<file path="config.mk">
export PLATFORM = asap7
export DESIGN_NAME = alu_serial_ctrl
export DESIGN_NICKNAME = d
export VERILOG_FILES = /design/src/rtl/alu_serial_ctrl.sv
export SDC_FILE = /design/constraint.sdc
export NUM_CORES = 1
export LEC_CHECK = 0
export CAP_MARGIN = 10
export CORE_ASPECT_RATIO = 0.7
export CORE_MARGIN = 1
export CORE_UTILIZATION = 55
export CORNER = WC
export CTS_CLUSTER_SIZE = 10
export DETAILED_ROUTE_END_ITERATION = 6
export DONT_BUFFER_PORTS = 1
export HOLD_SLACK_MARGIN = 10.0
export PLACE_DENSITY = 0.77
export SYNTH_ARGS = -nofsm -noshare
export SYNTH_HDL_FRONTEND = slang
export SYNTH_SLANG_ARGS = --single-unit
</file>
<file path="constraint.sdc">
# times in ps, capacitances in fF
create_clock -name clk_i -period 990 [get_ports clk_i]
set_input_delay 148.5 -clock clk_i [delete_from_list [all_inputs] [get_ports clk_i]]
set_output_delay 148.5 -clock clk_i [all_outputs]
set_load 2 [all_outputs]
</file>
<file path="src/rtl/alu_serial_ctrl.sv">
// Purpose : bit-serial 32-bit ALU sequencer driving one 1-bit slice, LSB first, with SLT resolve.
// Latency : done_o pulses 33 cycles after the accepting edge; result/flags held until next start.
// Backpr. : start_i is only sampled in IDLE; a start while busy is dropped, never queued.
//
// Ports:
//   clk_i, rst_n       clock (rising edge), synchronous active-low reset
//   start_i            operation request, accepted when busy_o=0
//   src1_i, src2_i     operands A/B, captured on the accepted start
//   ALU_control_i      4-bit operation code, captured on the accepted start
//   busy_o, done_o     sequencer status; done_o is a one-cycle pulse
//   result_o, zero_o   result register and its zero detect
//   cout_o, overflow_o carry out / signed overflow of the top bit (arithmetic ops only)
module alu_serial_ctrl #(
  parameter int WIDTH = 32
) (
  input  logic             clk_i,
  input  logic             rst_n,
  input  logic             start_i,
  input  logic [WIDTH-1:0] src1_i,
  input  logic [WIDTH-1:0] src2_i,
  input  logic [3:0]       ALU_control_i,
  output logic             busy_o,
  output logic             done_o,
  output logic [WIDTH-1:0] result_o,
  output logic             zero_o,
  output logic             cout_o,
  output logic             overflow_o
);

  localparam int CW = (WIDTH > 1) ? $clog2(WIDTH) : 1;
  localparam logic [CW-1:0] CNT_LAST = CW'(WIDTH - 1);

  localparam logic [1:0] ST_IDLE = 2'd0;
  localparam logic [1:0] ST_RUN  = 2'd1;
  localparam logic [1:0] ST_DONE = 2'd2;

  // Slice operation select
  localparam logic [1:0] OP_AND  = 2'b00;
  localparam logic [1:0] OP_OR   = 2'b01;
  localparam logic [1:0] OP_SUM  = 2'b10;
  localparam logic [1:0] OP_LESS = 2'b11;

  logic [1:0]       state_q, state_d;
  logic [WIDTH-1:0] src1_q, src1_d;
  logic [WIDTH-1:0] src2_q, src2_d;
  logic             a_inv_q, a_inv_d;
  logic             b_inv_q, b_inv_d;
  logic [1:0]       op_q, op_d;
  logic             illegal_q, illegal_d;
  logic             carry_q, carry_d;
  logic [CW-1:0]    cnt_q, cnt_d;
  logic [WIDTH-1:0] result_q, result_d;
  logic             cout_q, cout_d;
  logic             overflow_q, overflow_d;

  // Control decode of the incoming opcode
  logic       dec_a_inv;
  logic       dec_b_inv;
  logic [1:0] dec_op;
  logic       dec_cin;
  logic       dec_illegal;

  always_comb begin
    dec_a_inv   = 1'b0;
    dec_b_inv   = 1'b0;
    dec_op      = OP_AND;
    dec_cin     = 1'b0;
    dec_illegal = 1'b0;
    case (ALU_control_i)
      4'b0000: dec_op = OP_AND;
      4'b0001: dec_op = OP_OR;
      4'b0010: dec_op = OP_SUM;
      4'b0110: begin
        dec_b_inv = 1'b1;
        dec_op    = OP_SUM;
        dec_cin   = 1'b1;
      end
      4'b0111: begin
        dec_b_inv = 1'b1;
        dec_op    = OP_LESS;
        dec_cin   = 1'b1;
      end
      4'b1100: begin
        dec_a_inv = 1'b1;
        dec_b_inv = 1'b1;
        dec_op    = OP_AND;
      end
      default: dec_illegal = 1'b1;
    endcase
  end

  // 1-bit ALU slice
  logic slice_a;
  logic slice_b;
  logic sum_bit;
  logic carry_nxt;
  logic slice_out;
  logic is_last;
  logic arith;
  logic ovf_bit;

  always_comb begin
    slice_a   = src1_q[cnt_q] ^ a_inv_q;
    slice_b   = src2_q[cnt_q] ^ b_inv_q;
    sum_bit   = slice_a ^ slice_b ^ carry_q;
    carry_nxt = (slice_a & slice_b) | (slice_a & carry_q) | (slice_b & carry_q);
    case (op_q)
      OP_AND:  slice_out = slice_a & slice_b;
      OP_OR:   slice_out = slice_a | slice_b;
      OP_SUM:  slice_out = sum_bit;
      default: slice_out = 1'b0;  // SLT "less" input; real bit fixed up on the MSB
    endcase
    is_last = (cnt_q == CNT_LAST);
    arith   = op_q[1] & ~illegal_q;
    // Overflow is carry into the MSB xor carry out of it
    ovf_bit = carry_q ^ carry_nxt;
  end

  always_comb begin
    state_d    = state_q;
    src1_d     = src1_q;
    src2_d     = src2_q;
    a_inv_d    = a_inv_q;
    b_inv_d    = b_inv_q;
    op_d       = op_q;
    illegal_d  = illegal_q;
    carry_d    = carry_q;
    cnt_d      = cnt_q;
    result_d   = result_q;
    cout_d     = cout_q;
    overflow_d = overflow_q;

    case (state_q)
      ST_IDLE: begin
        if (start_i) begin
          src1_d     = src1_i;
          src2_d     = src2_i;
          a_inv_d    = dec_a_inv;
          b_inv_d    = dec_b_inv;
          op_d       = dec_op;
          illegal_d  = dec_illegal;
          carry_d    = dec_cin;
          cnt_d      = '0;
          cout_d     = 1'b0;
          overflow_d = 1'b0;
          state_d    = ST_RUN;
        end
      end

      ST_RUN: begin
        result_d = {slice_out, result_q[WIDTH-1:1]};
        carry_d  = carry_nxt;
        cnt_d    = cnt_q + CW'(1);
        if (is_last) begin
          cout_d     = arith & carry_nxt;
          overflow_d = arith & ovf_bit;
          if (illegal_q) begin
            result_d = '0;
          end else if (op_q == OP_LESS) begin
            // Sign of the true difference: sum MSB corrected by overflow
            result_d = {{(WIDTH-1){1'b0}}, sum_bit ^ ovf_bit};
          end
          state_d = ST_DONE;
        end
      end

      ST_DONE: state_d = ST_IDLE;

      default: state_d = ST_IDLE;
    endcase
  end

  always_ff @(posedge clk_i) begin
    if (!rst_n) begin
      state_q    <= ST_IDLE;
      src1_q     <= '0;
      src2_q     <= '0;
      a_inv_q    <= 1'b0;
      b_inv_q    <= 1'b0;
      op_q       <= OP_AND;
      illegal_q  <= 1'b0;
      carry_q    <= 1'b0;
      cnt_q      <= '0;
      result_q   <= '0;
      cout_q     <= 1'b0;
      overflow_q <= 1'b0;
    end else begin
      state_q    <= state_d;
      src1_q     <= src1_d;
      src2_q     <= src2_d;
      a_inv_q    <= a_inv_d;
      b_inv_q    <= b_inv_d;
      op_q       <= op_d;
      illegal_q  <= illegal_d;
      carry_q    <= carry_d;
      cnt_q      <= cnt_d;
      result_q   <= result_d;
      cout_q     <= cout_d;
      overflow_q <= overflow_d;
    end
  end

  assign busy_o     = (state_q != ST_IDLE);
  assign done_o     = (state_q == ST_DONE);
  assign result_o   = result_q;
  assign zero_o     = (result_q == '0);
  assign cout_o     = cout_q;
  assign overflow_o = overflow_q;

endmodule
</file>
==> results of run 1 <==
## state kept, by name, indices dropped and copies added (netlist names)
register and cells:
cout_o 1, src1_q 32, state_q 2, b_inv_q 1, carry_q 1, src2_q 32, op_q 2, overflow_o 1
result_o 32, cnt_q 5, illegal_q 1, a_inv_q 1
## metrics by stage
step / worst slack [ps] / util [%] / hold slack (ps) / instances
6_report: 237 / 53.5 / 53.2 / 628
5_1_grt: 207 / 53.5 / 44.4 / 628
4_1_cts: 243 / 53.5 / 45.2 / 628
3_5_place_dp: 250 / 52.0 / 91.5 / 612
3_3_place_gp: 272 / 52.0 / 86.8 / 612
2_1_floorplan: 349 / - / 83.2 / 645
## layer usage
metal	vias to the layer above	track usage, %
M7	-	0
M6	0	0
M5	0	3.02
M4	66	4.72
M3	263	14.2
M2	2621	20.4
M1	1947	-
## final timing paths
check           start  cells past startpoint      endpoint
max          cnt_q[0]                     11  result_o[31]
min             rst_n                      1      cnt_q[2]
max reg2reg  cnt_q[0]                     11  result_o[31]
min reg2reg   carry_q                      1       carry_q
## cell usage after synthesis, types with 10 or more instances
master and number:
BUFx2 101, AO22x1 16, DFFHQNx1 111, AND2x2 70, NOR2x1 10, AO21x1 44
OA211x2 68, OA21x2 10, OAI22x1 30, INVx1 51, NAND2x1 71
## cells by family (layout without fill, tap and decap cells)
group | after synthesis | in the layout | share of synthesized area [%]
XOR/XNOR | 1 | 1 | 0.195
flip-flops | 111 | 111 | 39.4
AND/OR/NAND/NOR | 185 | 185 | 20.5
AO/OA/AOI/OAI | 182 | 182 | 25.6
buffers and inverters | 163 | 72 | 13.8
adder cells (fa/ha/maj) | 3 | 3 | 0.567
## power breakdown
part	leakage [nW]	switching [mW]	internal, mW
combinational	601	0.0151	0.0192
clock	41.3	0.0333	0.0323
sequential	300	0.00516	0.111
total	942	0.0535	0.162
## final cells by class
| type | count | share of cell area (%) |
|---|---|---|
| Tap cell | 74 | 2.77 |
| Clock inverter | 2 | 0.224 |
| Inverter | 52 | 2.97 |
| Multi-Input combinational cell | 371 | 49.5 |
| Clock buffer | 14 | 2.62 |
| Sequential cell | 111 | 41.5 |
| Timing Repair Buffer | 4 | 0.430 |
## worst max-delay path, delay by kind of cell, from the launching register on
family / cells / cell delay (ps)
and+or+nand+nor: 2 / 58
DFF: 1 / 181
AOI/OAI and AO/OA: 7 / 313
adders and majority gates: 1 / 77
buffers and inverters: 1 / 92
==> flow_summary.ini, run 1 <==
[status]
outcome = finished clean

[worst_setup_path]
worstPathRequired_ps = 1068
critPathMaxStageDelay_ps = 181
cp.arrival_ps = 831
r2r_slack_ps = 237
slowest_stage = DFFHQNx2
path_cells = INVx4 > AO21x1 > AO22x1 > OA33x2 > AO21x2 > AND2x4 > FAx1 > NOR2x1 > AO21x1 > OA22x2 > OA211x2
cp_max_fo = 37
crit_path_end_kind = register
crit_top_cell = AO21x1
worstSetupPathType = reg -> reg
start_kind = register

[placement]
dp_hpwl_mm = 1.01
place_area_um2 = 75.8
portBuffers = 0
routabilityCongestion = 0.547

[timing]
fin_crit_sh_pct = 76.0
fin_worst_skew_ps = 7.45
setup_viol = 0
clock.fmax_mhz = 1330
worst_pin_slew_ps = 229
max_slew_margin_pct = 28.4
slew_viol_final = 0
rsz0062_at_grt = no
tns_ps = 0
hold_viol_final = 0
period_minus_slack_ps = 753

[drt]
route.m4.wl_um = 149
top_layer = M5
drc = 0
routed_wl_mm = 1.42
m3WireLength_um = 590
drtAntennaViolNets = 0
dr.pass1.iters = 4
num_vias = 4897
avgViaCountPerCell = 7.80
wl_m2_um = 612
wl_per_cell_um = 2.26
drtIter0Drc = 93

[layout]
antenna_cells = 0
num-fill-cells = 752
final_common_cell = DFFHQNx1
layout_common_cells = DFFHQNx1 (110), NAND2x1 (71), AND2x2 (70)
area_growth_pct = -5.19
layout.area.seq_um2 = 32.4
multiInputGateArea_um2 = 38.6
final_nets = 621
drive_gt1_share_pct = 33.9
finalInstanceArea_um2 = 78.0

[synth]
synth_seq_area_share_pct = 39.4
synth_ff_type = DFFHQNx1
netlist_top_cells_area = DFFHQNx1 (39%), OA211x2 (9.6%), BUFx2 (9.0%)
synth_cells = 645
postSynth.asyncResetShare_pct = 0
yosys_warnings = 1
netlist.area_leader.share_pct = 39.4
synth.avg_cell_area_um2 = 0.128
synth_top_area_cell = DFFHQNx1
ys_types = 32
synthesis.area_um2 = 82.2
syn-num-nets = 717
ys_ff_latch = 111

[cts]
clk_root_buffer_cell = BUFx4
cts_buffer_depth = 2
cts_sinks = 111
cts_inserted_buffers = 9
clkTransAtPathRegs_ps = 47
holdBufCountCts = 0
cts_tree = built
post_cts.repair.setup_buffers = 0
cts_resized = 0
cts_max_level = 3
clock_latency_ps = 100

[worst_hold_path]
hp-class = in -> reg

[flow_run]
maxCapViolCount = 0

[floorplanning]
ioPinCount = 108
chipWidth_um = 16.6
start_util_pct = 56.5
dieHeight_um = 12.2
die_area_um2 = 203
rows = 37
core_area_um2 = 146

[pwr]
leakagePower_nw = 942
power-per-cell-area_nw_per_um2 = 2780
peakVddDrop_v = 0.000957
total_power_mw = 0.217

[global_route]
grt_pass1_wl_mm = 2.25
grt.total_usage_pct = 8.52
grt_pass1_vias = 4550
grt_max_degree = 109
grt_overflow = 0
Note: power is estimated with default switching activity, not from simulation.
==> inputs of run 2 (changes only) <==
PLACE_DENSITY = 0.8   (was 0.77)
clock period = 690 ps   (was 990 ps; I/O delays follow)
==> run 2 against run 1 <==
Effect of this change: cell area up 7.0%; wire length increased by 4.1%; critical endpoint unchanged; non-clock buffer count grew 67; global-route usage up 0.20 points; sequential share of layout area is 2.7 points lower; worst setup slack got worse by 210 ps; clock skew up 1.8 ps; worst hold slack worse by 31 ps.
==> flow_summary.ini, run 2 (synthesis results as in run 1) <==
[status]
outcome = finished clean

[worst_setup_path]
crit_top_cell = AO21x1
start_kind = register
critPathMaxStageDelay_ps = 96
cp_max_fo = 35
path_cells = BUFx6f > INVx4 > AO21x1 > AO22x1 > OA33x2 > AO21x2 > AND2x4 > FAx1 > NOR2x1 > AO21x1 > OA22x2 > OA211x2
worstPathRequired_ps = 772
crit_path_end_kind = register
worstSetupPathType = reg -> reg
worstReg2RegStart = cnt_q[0]
cp.arrival_ps = 744
worstSetupStartpoint = cnt_q[0]
reg2reg_depth = 12
slowest_stage = DFFHQNx2

[floorplanning]
rows = 37
start_util_pct = 56.5
core_area_um2 = 146
chipWidth_um = 16.6
die_area_um2 = 203
ioPinCount = 108
dieHeight_um = 12.2

[placement]
portBuffers = 0
placed_cells = 614
routabilityCongestion = 0.541
dp_hpwl_mm = 1.02

[drt]
dr.pass1.iters = 3
wl_per_cell_um = 2.13
num_vias = 5258
drc = 0
drtIter0Drc = 116
drtAntennaViolNets = 0
avgViaCountPerCell = 7.57
routed_wl_mm = 1.48

[cts]
cts_sinks = 111
clock_latency_ps = 103
clk_root_buffer_cell = BUFx4
cts_buffer_depth = 2
cts_max_level = 3
cts_tree = built
clkTransAtPathRegs_ps = 54
cts_inserted_buffers = 9

[timing]
max_slew_margin_pct = 36.4
worst_pin_slew_ps = 204
hold_viol_final = 0
period_minus_slack_ps = 662
fin_worst_skew_ps = 9.24
slew_viol_final = 0
clock.fmax_mhz = 1510
rsz0062_at_grt = no
setup_viol = 0
whs_ps = 22.5
fin_crit_sh_pct = 95.9
tns_ps = 0

[global_route]
use_m2_pct = 21.3
grt_max_degree = 72
grt_use_m3_pct = 15.0
use_m4_pct = 4.49
grt_pass1_wl_mm = 2.30
grt.total_usage_pct = 8.72
grt_pass1_vias = 4509
busiest_layer = M2
grt_overflow = 0

[layout]
area_growth_pct = 1.42
final_common_cell = DFFHQNx1
final_nets = 688
layout_common_cells = DFFHQNx1 (110), NAND2x1 (71), AND2x2 (70)
antenna_cells = 0
post-route-util_pct = 57.3
drive_gt1_share_pct = 41.1
layout.cells.non_filler = 695

[pwr]
peakVddDrop_v = 0.00140
leakagePower_nw = 1000
power-per-cell-area_nw_per_um2 = 3660

[worst_hold_path]
hp-class = in -> reg
hold_depth = 1
min_from = rst_n

[flow_run]
maxCapViolCount = 0
## run 2: changes by cell type in the layout (fill, tap and decap cells not counted), sizes merged
cell / delta
INV: +1
BUF: +62
CKINVDC: +4
## run 2: final timing paths
check,endpoint,slack (ps)
worst max-delay path,result_o[31],28
worst min register to register,carry_q,91
worst max register to register,result_o[31],28
worst min-delay path,src2_q[24],23
## run 2: report_power, final
part | total, mW | internal, mW | switching (mW)
Clock | 0.0829 | 0.0258 | 0.0571
Sequential | 0.166 | 0.159 | 0.00653
Combinational | 0.0568 | 0.0313 | 0.0249
## run 2: worst max-delay path: cells and delay by family, from the launching register on
family,cells,cell delay [ps]
buffers and inverters,2,96
adder cells (fa/ha/maj),1,75
AND/OR/NAND/NOR,2,58
AO/OA/AOI/OAI,7,305
flip-flops,1,96
## run 2: metrics by stage
| stage | setup WS (ps) | area, um2 | power, mW |
|---|---|---|---|
| finish | 28.0 | 83.4 | 0.306 |
| global route | 12.1 | 83.4 | 0.315 |
| CTS | 35.5 | 78.7 | 0.302 |
| detailed placement | 45.3 | 76.1 | 0.223 |
| global placement | 57.1 | 76.1 | 0.222 |
| floorplan | 48.6 | 82.2 | 0.231 |
## run 2: final cells by class
class	instances	area (um2)
Fill cell	731	62.2
Multi-Input combinational cell	371	38.6
Sequential cell	111	32.4
Timing Repair Buffer	71	5.39
Inverter	52	2.32
Tap cell	74	2.16
Clock inverter	7	1.68
Clock buffer	9	0.919
## run 2: metal layers
metal / routed length (um) / vias to the layer above
M7: 0 / -
M6: 0 / 0
M5: 56 / 0
M4: 139 / 71
M3: 647 / 306
M2: 638 / 2800
M1: - / 2081
## run 2: timing repair
item | in CTS | in global routing
setup buffers | 0 | 0
hold endpoints to repair | 38 | 64
setup endpoints to repair | 0 | 0
hold buffers | 1 | 64
resized for setup | 0 | 0
==> inputs of run 3 (changes only) <==
CORE_ASPECT_RATIO = default   (was 0.7)
MAX_ROUTING_LAYER = M5   (was default)
==> run 3 against run 2 <==
Effect of this change: cell area is 5.6% lower; via count down 6.2%; highest routed layer unchanged; critical path depth unchanged; core utilization shrank 2.7 points; maximum frequency fell by 1.2%; worst hold slack improved by 0.12 ps; sequential share of layout area up 2.3 points; non-clock buffer count fell by 63; combinational power down 9.7%; sequential power hardly changed; register-to-register slack got worse by 8 ps; largest cell class unchanged; die area is 0.38% lower.
==> flow_summary.ini, run 3 (synthesis results as in run 1) <==
[timing]
worst_pin_slew_ps = 208
rsz0062_at_grt = no
fin_worst_skew_ps = 7.09
setup_viol = 0
clock.fmax_mhz = 1490
fin_crit_sh_pct = 97.2
tns_ps = 0
period_minus_slack_ps = 670
slew_viol_final = 0
max_slew_margin_pct = 35.0
hold_viol_final = 0

[cts]
post_cts.repair.setup_buffers = 0
cts_sinks = 111
clkTransAtPathRegs_ps = 46
clk_root_buffer_cell = BUFx4
clock_latency_ps = 98
cts_buffer_depth = 2
cts_tree = built
cts_inserted_buffers = 9
cts_max_level = 3

[worst_setup_path]
path_cells = BUFx2 > AND2x2 > AO21x1 > AO22x1 > OA33x2 > NAND3x1 > AND2x4 > FAx1 > NOR2x1 > AO21x1 > OA22x2 > OA211x2
start_kind = register
slowest_stage = DFFHQNx2
worstSetupPathType = reg -> reg
cp_max_fo = 13
cp.arrival_ps = 766
crit_path_end_kind = register
worstSetupStartpoint = cnt_q[0]
worstReg2RegStart = cnt_q[0]
critPathMaxStageDelay_ps = 114
worstPathRequired_ps = 785
crit_top_cell = AO21x1

[global_route]
grt_overflow = 0
grt_pass1_wl_mm = 2.23
grt.total_usage_pct = 11.3
grt_max_degree = 96
grt_pass1_vias = 4728

[flow_run]
maxCapViolCount = 0

[floorplanning]
start_util_pct = 57.0
dieHeight_um = 14.2
core_area_um2 = 144
die_area_um2 = 202
ioPinCount = 108
chipWidth_um = 14.2
rows = 44

[drt]
route.m4.wl_um = 151
drtIter0Drc = 181
num_vias = 4930
wl_m2_um = 534
dr.pass1.iters = 5
top_layer = M5
m3WireLength_um = 629
avgViaCountPerCell = 7.64
wl_per_cell_um = 2.17
drtAntennaViolNets = 0
drc = 0
routed_wl_mm = 1.40

[placement]
portBuffers = 0
dp_hpwl_um = 975
routabilityCongestion = 0.616
placed_cells = 628

[pwr]
peakVddDrop_v = 0.00111
total_power_mw = 0.312
comb_power_share_pct = 16.5
clockPowerShare_pct = 30.4
seq_power_share_pct = 53.1
p_int_mw = 0.235
leakagePower_nw = 949
p_sw_share_pct = 24.3
power-per-cell-area_nw_per_um2 = 3960
netSwitchingPower_mw = 0.0756

[worst_hold_path]
min_from = src1_i[9]
hp-class = in -> reg

[layout]
final_common_cell = DFFHQNx1
area_growth_pct = -4.25
drive_gt1_share_pct = 34.3
multiInputGateArea_um2 = 38.6
final_nets = 625
layout.cells.non_filler = 645
layout_common_cells = DFFHQNx1 (110), NAND2x1 (71), AND2x2 (70)
num-fill-cells = 744
antenna_cells = 0
layout.area.seq_um2 = 32.4

[status]
outcome = finished clean
[run 3: cell types whose count changed in the layout (fill, tap and decap cells not counted), sizes merged]
cell	delta
BUF	-57
INV	-3
CKINVDC	-4
[run 3: area by class of cell]
type	instances	area share [%]
well taps	88	3.26
multi-input cells	371	49.0
clock buffers	15	2.81
repair buffers	8	0.889
inverters	52	2.94
flip-flops and latches	111	41.1
[run 3: timing repair]
action | 4_1_cts | 5_1_grt
hold buffers | 2 | 0
resized for setup | 0 | 0
hold endpoints to repair | 14 | 0
[run 3: power by group through the flow]
stage                     Clock [mW]  Combinational [mW]  Sequential [mW]
final                         0.0948              0.0513            0.166
after detailed placement           0              0.0505            0.172
after CTS                     0.0958              0.0512            0.166
after global routing           0.101              0.0539            0.166
after floorplan                    0              0.0599            0.171
after global placement             0              0.0498            0.172
[run 3: final timing paths]
check	to	slack, ps	cells after the start
worst min register to register	carry_q	89	1
worst min-delay path	src1_q[9]	23	1
worst max register to register	result_o[31]	20	12
worst max-delay path	result_o[31]	20	12
[run 3: critical path, delay by kind of cell, from the launching register on]
family          cells  cell delay (ps)
compound gates      6              270
simple gates        4              152
flops               1              114
fa+ha+maj           1               65
buf+inv             1               64
[run 3: through the flow]
step	util (%)	cell area (um2)	hold slack [ps]	setup slack (ps)
after floorplan	-	82.2	83.2	48.6
after global placement	52.9	76.4	86.4	32.0
after detailed placement	52.9	76.4	88.9	29.2
after CTS	54.6	78.7	10.6	22.9
after global routing	54.6	78.7	11.8	1.68
final	54.6	78.7	22.7	19.6
[run 3: routing by layer]
| layer | global-route usage, % | vias up |
|---|---|---|
| M7 | - | - |
| M6 | - | 0 |
| M5 | 3.99 | 0 |
| M4 | 3.63 | 63 |
| M3 | 16.0 | 264 |
| M2 | 19.1 | 2649 |
| M1 | - | 1954 |
